## config.mk

```make
export PLATFORM = ihp-sg13g2
export DESIGN_NAME = serial_sub
export DESIGN_NICKNAME = d
export VERILOG_FILES = /design/src/rtl/serial_sub.sv
export SDC_FILE = /design/constraint.sdc
export NUM_CORES = 1
export LEC_CHECK = 0
export BUFFER_PORTS_ARGS = -buffer_cell sg13g2_buf_2
export CORE_UTILIZATION = 59
export DETAILED_ROUTE_END_ITERATION = 8
export PLACE_DENSITY = 0.89
export SETUP_SLACK_MARGIN = 0.1
export SYNTH_ARGS = -nofsm -noshare
export SYNTH_HDL_FRONTEND = slang
export SYNTH_SLANG_ARGS = --single-unit
```

## constraint.sdc

```tcl
create_clock -name clk -period 1.6 [get_ports clk]
set_input_delay 0.08 -clock clk [delete_from_list [all_inputs] [get_ports clk]]
set_output_delay 0.08 -clock clk [all_outputs]
set_load 0.01 [all_outputs]
```

## src/rtl/serial_sub.sv

```systemverilog
// serial_sub: bit-serial LSB-first a-b-bin subtractor (start/busy/done handshake, optional clamp-to-zero via sat; outputs diff/borrow/zero)
module serial_sub #(
  parameter int WIDTH = 8
) (
  input  logic             clk,
  input  logic             rst,
  input  logic             start,
  input  logic [WIDTH-1:0] a,
  input  logic [WIDTH-1:0] b,
  input  logic             bin,
  input  logic             sat,
  output logic             busy,
  output logic             done,
  output logic [WIDTH-1:0] diff,
  output logic             borrow,
  output logic             zero
);
  localparam int CW = $clog2(WIDTH);
  localparam logic [0:0] IDLE = 1'b0;
  localparam logic [0:0] SHIFT = 1'b1;
  logic [0:0] state;
  logic [WIDTH-1:0] ra, rb, acc, nd;
  logic [CW-1:0] cnt;
  logic br, rsat, d, bo;
  always_comb begin
    d = ra[0] ^ rb[0] ^ br;
    bo = (~ra[0] & rb[0]) | (~(ra[0] ^ rb[0]) & br);
    nd = (rsat & bo) ? '0 : {d, acc[WIDTH-1:1]};
  end
  assign busy = state == SHIFT;
  always_ff @(posedge clk or posedge rst) begin
    if (rst) begin
      state <= IDLE;
      ra <= '0;
      rb <= '0;
      acc <= '0;
      cnt <= '0;
      br <= 1'b0;
      rsat <= 1'b0;
      done <= 1'b0;
      diff <= '0;
      borrow <= 1'b0;
      zero <= 1'b1;
    end else begin
      done <= 1'b0;
      if (state == IDLE) begin
        if (start) begin
          ra <= a;
          rb <= b;
          br <= bin;
          rsat <= sat;
          cnt <= '0;
          state <= SHIFT;
        end
      end else begin
        ra <= ra >> 1;
        rb <= rb >> 1;
        acc <= {d, acc[WIDTH-1:1]};
        br <= bo;
        cnt <= cnt + 1'b1;
        if (cnt == CW'(WIDTH - 1)) begin
          diff <= nd;
          borrow <= bo;
          zero <= nd == '0;
          done <= 1'b1;
          state <= IDLE;
        end
      end
    end
  end
endmodule

```

======== Yosys cells after proc, flatten, opt, wreduce, memory -nomap -nowiden ========
Cells that the tools add are included.
word-level totals
  register bits after elaboration ......... 41
  output and inout bits ................... 12
  logic and storage cells ................. 40
cells by class
  $add $sub $neg .......................... 1
  equal/unequal tests ..................... 1
  muxes and demuxes ....................... 14
  bitwise logic cells ..................... 9
  reduce and logical (&&, ||, !) cells .... 4
operators by type and width
  cell                   count
  $mux W8                5
  $logic_not A8 Y1       1
  $mux W1                7
  $mux W3                2
  $reduce_and A2 Y1      2
  $add A3 B1 Y3 const B  1
  $and A1 B1 Y1          3
  $eq A3 B3 Y1 const B   1
  $not A1 Y1             3
  $reduce_bool A2 Y1     1
  $xor A1 B1 Y1          2
  $or A1 B1 Y1           1

======== Logic depth before layout (Yosys ltp) ========
Gate-level depths: netlist (run 1).
  depth after elaboration ................. 7
  gate-level depth with buffers ........... 5

======== Least setup slack after synthesis (run 1) ========
Ideal clock, no wire load.
  kind .................................... register to register
  start ................................... register cnt[0]
  end ..................................... register diff[7]
  setup time .............................. 0.117 ns
  data arrival time ....................... 0.712 ns
  setup slack ............................. 0.772 ns
  stages on the path, launching flop included .. 5
  buffers on the path ..................... 1
  period minus slack after synthesis ...... 0.828 ns
  cells stage by stage .................... dfrbpq_1 -> nand4_1 -> a221oi_1 -> buf_2 -> a21o_1
on the way
  word-level cells in the longest chain between the ends .. 2
ends and longest elaborated chain
  element                             line  text
  from (decl)                         23    logic [CW-1:0] cnt;
  from (signal assigned)              60    cnt <= cnt + 1'b1;
  $eq A3 B3 Y1                        61    if (cnt == CW'(WIDTH - 1)) begin
  $reduce_and A2 Y1 (no source line)  n/a
  to (signal assigned)                62    diff <= nd;
  to (decl)                           14    output logic [WIDTH-1:0] diff,
Every way passes these cells.
A chain may end at the register's enable or synchronous reset.

======== Worst setup path after layout (run 1) ========
  start ................................... register cnt[0]
  end ..................................... register diff[0]
The elaborated chain is that of the path after synthesis.

==> flow_summary.toml, run 1 <==
[run_status]
outcome = "finished clean"

[yosys]
syn_area_um2 = 3290
synthCells = 178
synth_register_bits = 40
synth-seq-area-share = 0.595
postSynthAreaPerCell_um2 = 18.5
ys.flop_type = "sg13g2_dfrbpq_1"
synth.net_count = 199
netlist-cell-type-count = 21
yosysWarnings = 1

[placement]
routabilityCongestion = 0.495
detailed_place_hpwl_mm = 4.37
port-buffer-count = 32
dpl-instance-area_um2 = 3650

[die]
placementRows = 19
coreArea_um2 = 5340
die_width_um = 110
initial_core_utilization = 0.617
die_area_um2 = 12000
vert_die_dim_um = 110
io-pin-count = 33
well_tap_count = 0

[worst_hold_path]
min_to = "rb[7]"
hold_path_class = "input pin to register"
hold_path_startpoint = "b[7]"
hold_depth = 3

[global_route]
grt_remaining_overflow = 0
first_global_vias = 1473
grt_pass1_wl_mm = 9.25
grt_use_total = 0.0698
grt_start_max_net_pins = 9
antenna_found_initial = 0

[setup_path]
critPathRequiredTime_ps = 1700
setup_slack_of_the_most_critical_reg_to_reg_path_ps = 390
max_stage_delay_ps = 380
criticalPathCategory = "register to register"
worstPathArrival_ps = 1300
critical-path-slowest-cell = "sg13g2_a221oi_1"
regToRegEndpoint = "diff[0]"
critical_path_endpoint_category = "register"
worst-path-max-fanout = 8
cp_cell_sequence = "nand4_1 > a221oi_1 > a21o_1"
crit_path_start_kind = "register"
reg2reg_depth = 3
worstReg2RegStart = "cnt[0]"

[cells_and_area]
final_area_um2 = 3780
mostFrequentLayoutCell = "sg13g2_dfrbpq_1"
finalNetCount = 251
most_frequent_cells_in_the_layout = "sg13g2_dfrbpq_1 (40), sg13g2_buf_2 (32), sg13g2_nand2_1 (20), sg13g2_buf_1 (20)"
diodes = 0
final_layout_size_suffix_gt1_frac = 0.180
area.growth.synth_to_final_pct = 14.6

[detailed_routing]
vias_per_cell = 6.23
detail_route.first_pass.iterations = 5
wire_per_inst_um = 24.4
detail_route.iter0.violations = 118
drt_wl_total_mm = 5.57
final_routed_drc_violation_total = 0
antenna_left = 0
dr_total_vias = 1421

[timing]
fin_skew_ps = 2.88
slew_viol_final = 0
final.period_utilization = 0.753
number_of_max_fanout_violations_in_the_final_report = 0
rsz0062_at_grt = "false"
timing_worst_slew_pin_value_ps = 447
slew_headroom = 0.822
final_setup_viols = 0
fmaxAchievable_ghz = 0.830
hold_viol = 0
setup-tns-final_ps = 0
period_needed_ps = 1210

[clock_tree]
cts_max_path_buffers = 2
cts_tree = "done"
path_clk_slew_ps = 40
post_cts_resized = 0
postCtsHoldBufs = 0
clock_tree_root_buffer_cell = "sg13g2_buf_4"
clock-sinks = 40
insertion_delay_ps = 220
cts_post_setup_buffers_inserted = 0
ctsHtreeMaxLevel = 3
cts_buffers = 9

[power]
power_leakage_nw = 121
peakVddDrop_mv = 6.32
cellPowerDensity_nw_per_um2 = 913

[job]
maxCapViolations = 0
state kept, by name, indices dropped and copies added (netlist names):
signal	cells
rb	8
done	1
br	1
rsat	1
diff	8
zero	1
ra	8
cnt	3
busy	1
acc	7
borrow	1
cell families after synthesis:
family / Yosys count / share of synthesized area
AND/OR/NAND/NOR: 62 / 0.161
buffers and inverters: 15 / 0.0325
XOR/XNOR: 4 / 0.0176
multiplexers: 9 / 0.0496
AO/OA/AOI/OAI: 48 / 0.144
flip-flops: 40 / 0.595
critical path: cells and delay by family, from the launching register on:
family | cells | cell delay (ps)
compound gates | 2 | 590
flops | 1 | 250
simple gates | 1 | 250
how the worst max path moves through the flow:
stage,start,endpoint
floorplan,rst,acc[1]
global placement,cnt[0],diff[2]
detailed placement,cnt[0],diff[0]
CTS,cnt[0],diff[0]
global route,cnt[0],diff[0]
finish,cnt[0],diff[0]
synthesized netlist by cell type (all sizes together), types with 2 or more instances:
library cell | count | area, um^2
inv | 4 | 21.8
nor2b | 17 | 154
a21o | 8 | 102
xor2 | 2 | 29.0
a21oi | 19 | 172
nand4 | 2 | 21.8
and2 | 9 | 81.6
nand2 | 20 | 145
buf | 11 | 85.3
xnor2 | 2 | 29.0
mux2 | 9 | 163
a221oi | 2 | 29.0
dfrbpq | 40 | 1960
nor2 | 4 | 29.0
o21ai | 19 | 172
nand2b | 6 | 54.4
power breakdown:
part | switching (mW) | internal, mW
combinational | 0.430 | 0.467
clock | 0.201 | 0.206
sequential | 0.206 | 1.94
total | 0.837 | 2.61
layout make-up:
type                       count  area [um^2]
inverter                       4         21.8
fill                         237         1570
multi-input combinational    123         1230
timing repair buffer          52          435
sequential                    40         1960
clock buffer                   9          131
per-layer routing:
layer	part of all wire	vias to the layer above	GRT usage	wire length, um
Metal4	0.027	4	0	153
Metal2	0.55	640	0.195	3080
Metal3	0.42	37	0.0976	2320
Metal1	-	740	-	-
Metal5	0.0034	-	0	19
per-stage QoR:
stage / setup WS (ps) / util / hold slack [ps] / cells / total power, mW
global route: 233 / 0.707 / 21.8 / 228 / 3.63
CTS: 407 / 0.707 / 30.8 / 228 / 3.47
global placement: 465 / 0.682 / 261 / 219 / 2.97
detailed placement: 424 / 0.682 / 263 / 219 / 3.05
floorplan: 616 / - / 190 / 178 / 2.74
finish: 395 / 0.707 / 38.5 / 228 / 3.45
(Power assumes the default switching activity.)
==> run 2: changes to the inputs <==
CORE_UTILIZATION = 50   (was 59)
PLACE_DENSITY = 0.8   (was 0.89)
clock period = 1 ns   (was 1.6 ns; I/O delays follow)
==> run 2 against run 1 <==
Net effect:
- routed wire length shrank 2.0%
- critical path depth rose by 2
- largest power group unchanged
- global-route usage shrank 1.0 points
- sequential share of layout area shrank 1.9 points
- final cell count up 5.3%
- clock-buffer cell count stayed put
- clock skew about the same
==> flow_summary.toml, run 2 (same netlist as run 1, synthesis figures left out) <==
[timing]
rsz0062_at_grt = "true"
final.period_utilization = 0.876
number_of_max_fanout_violations_in_the_final_report = 0
hold_viol = 0
period_needed_ps = 876
timing_worst_slew_pin_value_ps = 215
final_setup_viols = 0
fin_skew_ps = 3.14
setup-tns-final_ps = 0
slew_viol_final = 0
slew_headroom = 0.914
fmaxAchievable_ghz = 1.14

[setup_path]
setup_slack_of_the_most_critical_reg_to_reg_path_ps = 120
worstPathArrival_ps = 970
criticalPathCategory = "register to register"
reg2reg_depth = 5
worst-path-max-fanout = 5
critical_path_endpoint_category = "register"
regToRegEndpoint = "zero"
crit_path_start_kind = "register"
worstReg2RegStart = "cnt[0]"
critPathRequiredTime_ps = 1090

[power]
power_leakage_nw = 177
total_power_mw = 5.61
cellPowerDensity_nw_per_um2 = 1430
peakVddDrop_mv = 9.69

[die]
die_area_um2 = 13500
placementRows = 21
initial_core_utilization = 0.515
io-pin-count = 33
coreArea_um2 = 6400
die_width_um = 116
well_tap_count = 0
vert_die_dim_um = 116

[cells_and_area]
layout.area.seq_um2 = 1960
most_frequent_cells_in_the_layout = "sg13g2_buf_2 (42), sg13g2_dfrbpq_1 (38), sg13g2_nand2_1 (20), sg13g2_a21oi_1 (19), sg13g2_o21ai_1 (19)"
multi_input_comb_area_um2 = 1230
utilization = 0.614
final_layout_size_suffix_gt1_frac = 0.233
fill_cells = 332
mostFrequentLayoutCell = "sg13g2_buf_2"
area.growth.synth_to_final_pct = 19.2
largestRegisters = "diff (8), ra (8), rb (8)"
finalNetCount = 263
diodes = 0

[global_route]
grt_remaining_overflow = 0
grt_start_max_net_pins = 9
grt_use_total = 0.0598
grt_pass1_wl_mm = 8.85
first_global_vias = 1490
antenna_found_initial = 0

[detailed_routing]
wire_per_inst_um = 22.7
vias_per_cell = 5.78
route.metal3.wl_mm = 2.39
detail_route.iter0.violations = 72
drt_wl_total_mm = 5.46
antenna_left = 0
detail_route.first_pass.iterations = 4
route.layer.metal2.wl_mm = 2.95
final_routed_drc_violation_total = 0
routed.top_layer = "Metal4"
wl_metal4_um = 118
dr_total_vias = 1386

[clock_tree]
cts_buffers = 9
clock_tree_root_buffer_cell = "sg13g2_buf_4"
path_clk_slew_ps = 40
clock-sinks = 40
insertion_delay_ps = 230
cts_max_path_buffers = 2
cts_tree = "done"
ctsHtreeMaxLevel = 3

[worst_hold_path]
min_to = "ra[6]"
hold_path_class = "input pin to register"
hold_path_startpoint = "a[6]"
hold_depth = 3

[run_status]
outcome = "finished clean"

[placement]
port-buffer-count = 32
detailed_place_hpwl_mm = 4.00
routabilityCongestion = 0.492

[job]
maxCapViolations = 0
==> run 2: cell count changes in the layout (fill, tap and decap cells not counted), sizes merged <==
cell	change
dlygate4sd3	+3
buf	+9
==> run 2: per-layer routing <==
metal,global-route usage,up-vias
Metal1,-,762
Metal2,0.148,609
Metal3,0.0978,15
Metal4,0,0
Metal5,0,-
==> run 2: worst max-delay path, cell delays in order (launching register included) <==
cell,delay [ps]
sg13g2_dfrbpq_1,180
sg13g2_nand4_1,140
sg13g2_buf_1,130
sg13g2_inv_1,100
sg13g2_and3_1,130
sg13g2_a221oi_1,60
==> run 2: power breakdown <==
part / internal (mW) / switching (mW)
clock: 0.329 / 0.337
sequential: 3.11 / 0.273
combinational: 0.841 / 0.719
total: 4.28 / 1.33
==> run 2: cell type report <==
cell class,count,area share
timing repair buffer,64,0.148
multi-input combinational,123,0.313
sequential,40,0.500
clock buffer,9,0.0333
inverter,4,0.00600
==> run 2: per-stage QoR <==
stage | worst slack (ps) | cell area, um^2 | instances | hold WS [ps]
final | 124 | 3930 | 240 | 33.3
after global routing | 53.1 | 3930 | 240 | 5.73
after CTS | 99.4 | 3890 | 238 | 15.0
after detailed placement | 59.0 | 3720 | 227 | 232
after global placement | 111 | 3720 | 227 | 230
after floorplan | 172 | 3300 | 178 | 160
==> run 2: worst max path at each step <==
stage           start       to  slack, ps  depth (start not counted)
3_3_place_gp    rb[0]  diff[2]        110                          4
3_5_place_dp    rb[0]  diff[6]         60                          4
2_1_floorplan  cnt[0]  diff[7]        170                          4
6_report       cnt[0]     zero        120                          5
4_1_cts         rb[0]  diff[6]        100                          4
5_1_grt        cnt[1]     zero         50                          5
==> run 2: repair_timing <==
item,4_1_cts,5_1_grt
gates resized for setup,5,6
setup buffers,0,1
setup endpoints to repair,18,13
pin swaps,0,8
endpoints found under the hold margin,2,1
hold buffers,2,1
==> run 3: changes to the inputs <==
CAP_MARGIN = 25   (was not set)
CORE_ASPECT_RATIO = 1.2   (was not set)
==> run 3 against run 2 <==
Net effect:
- die area rose by 0.17%
- routed wire length down 1.2%
- global-route usage shrank 0.18 points
- register-to-register slack barely moved
- non-clock buffer count is 2 higher
- total power decreased by 0.18%
- sequential cell count unchanged
- critical endpoint is now diff[0]
==> flow_summary.toml, run 3 (same netlist as run 1, synthesis figures left out) <==
[cells_and_area]
finalNetCount = 265
most_frequent_cells_in_the_layout = "sg13g2_buf_2 (43), sg13g2_dfrbpq_1 (37), sg13g2_buf_1 (21), sg13g2_nand2_1 (20)"
mostFrequentLayoutCell = "sg13g2_buf_2"
area.growth.synth_to_final_pct = 19.1
largestRegisters = "diff (8), ra (8), rb (8)"
fill_cells = 342
diodes = 0
multi_input_comb_area_um2 = 1230
final_layout_size_suffix_gt1_frac = 0.231
layout.area.seq_um2 = 1970

[clock_tree]
insertion_delay_ps = 220
cts_tree = "done"
cts_max_path_buffers = 2
clock_tree_root_buffer_cell = "sg13g2_buf_4"
cts_buffers = 9
path_clk_slew_ps = 40
ctsHtreeMaxLevel = 3
clock-sinks = 40

[global_route]
busiest_layer = "Metal2"
grt_remaining_overflow = 0
grt.metal2_usage = 0.159
grt_pass1_wl_mm = 8.59
antenna_found_initial = 0
first_global_vias = 1384
grtUsagemetal4 = 0
global_route.usage.metal3 = 0.0833
grt_use_total = 0.0580
grt_start_max_net_pins = 9

[placement]
routabilityCongestion = 0.498
detailed_place_hpwl_mm = 4.18
placement.setup.worst_slack_ps = 63.0
port-buffer-count = 32

[die]
initial_core_utilization = 0.516
coreArea_um2 = 6380
die_area_um2 = 13500
vert_die_dim_um = 124
die_width_um = 109
io-pin-count = 33
well_tap_count = 0
placementRows = 23

[setup_path]
worstReg2RegStart = "cnt[0]"
cp-startpoint = "cnt[0]"
regToRegEndpoint = "diff[0]"
worst-path-max-fanout = 8
reg2reg_depth = 5
worstPathArrival_ps = 1000
crit_path_start_kind = "register"
criticalPathCategory = "register to register"
setup_slack_of_the_most_critical_reg_to_reg_path_ps = 110
critical_path_endpoint_category = "register"
worst_setup_path_endpoint = "diff[0]"
critPathRequiredTime_ps = 1110

[detailed_routing]
dr_total_vias = 1367
detail_route.iter0.violations = 58
detail_route.first_pass.iterations = 4
drt_wl_total_mm = 5.39
final_routed_drc_violation_total = 0
vias_per_cell = 5.65
antenna_left = 0
wire_per_inst_um = 22.3

[run_status]
outcome = "finished clean"

[worst_hold_path]
hold_path_class = "input pin to register"
hold_depth = 2

[power]
cellPowerDensity_nw_per_um2 = 1430
peakVddDrop_mv = 12.8
power_leakage_nw = 174
total_power_mw = 5.60

[timing]
fin_skew_ps = 2.46
number_of_max_fanout_violations_in_the_final_report = 0
slew_headroom = 0.912
timing_worst_slew_pin_value_ps = 221
final.setup.worst_slack_ps = 109
hold_viol = 0
slew_viol_final = 0
setup-tns-final_ps = 0
final.period_utilization = 0.891
final_setup_viols = 0
fmaxAchievable_ghz = 1.12
period_needed_ps = 891
rsz0062_at_grt = "true"

[job]
maxCapViolations = 0
-- run 3: changes by cell type in the layout (fill, tap and decap cells not counted) --
cell                  previous run  this run
sg13g2_dfrbpq_1                 38        37
sg13g2_buf_1                    17        21
sg13g2_dfrbpq_2                  2         3
sg13g2_buf_2                    42        43
sg13g2_dlygate4sd3_1             3         2
sg13g2_buf_4                    11         9
-- run 3: cell type report --
cell class | count | area share
clock buffer | 9 | 0.0333
inverter | 4 | 0.00601
multi-input combinational | 123 | 0.313
sequential | 40 | 0.501
timing repair buffer | 66 | 0.147
-- run 3: worst min path at each step --
stage               startpoint  endpoint  slack, ps
global placement          b[7]     rb[7]        230
CTS                        sat      rsat         20
floorplan                 a[7]     ra[7]        160
detailed placement        a[7]     ra[7]        230
global route               sat      rsat          7
finish                     sat      rsat         30
-- run 3: what timing repair did --
item / 4_1_cts / 5_1_grt
setup buffers: 0 / 3
hold endpoints to repair: 2 / 0
gates cloned: 0 / 0
hold buffers: 2 / 0
pin swaps: 0 / 2
gates resized for setup: 4 / 7
setup endpoints to repair: 17 / 29
-- run 3: stage by stage --
stage          hold WS, ps   util  instance area (um^2)  std cells
4_1_cts               16.5  0.609                  3890        239
5_1_grt               7.38  0.614                  3920        242
3_3_place_gp           229  0.582                  3720        228
2_1_floorplan          160      -                  3300        178
6_report              27.5  0.614                  3920        242
3_5_place_dp           228  0.582                  3720        228
-- run 3: metal layers --
layer,wire length [um],share of wire,vias up
Metal5,0,0,-
Metal4,34,0.0063,0
Metal3,2170,0.40,10
Metal2,3190,0.59,593
Metal1,-,-,764
-- run 3: critical path, stage by stage, from the launching register on --
cell	delay, ps
sg13g2_dfrbpq_1	190
sg13g2_nand4_1	150
sg13g2_buf_1	120
sg13g2_buf_2	120
sg13g2_and2_1	90
sg13g2_a21o_1	110
-- run 3: power breakdown --
group | internal [mW] | switching (mW)
Sequential | 3.11 | 0.277
Combinational | 0.834 | 0.709
Clock | 0.329 | 0.335
Total | 4.27 | 1.32
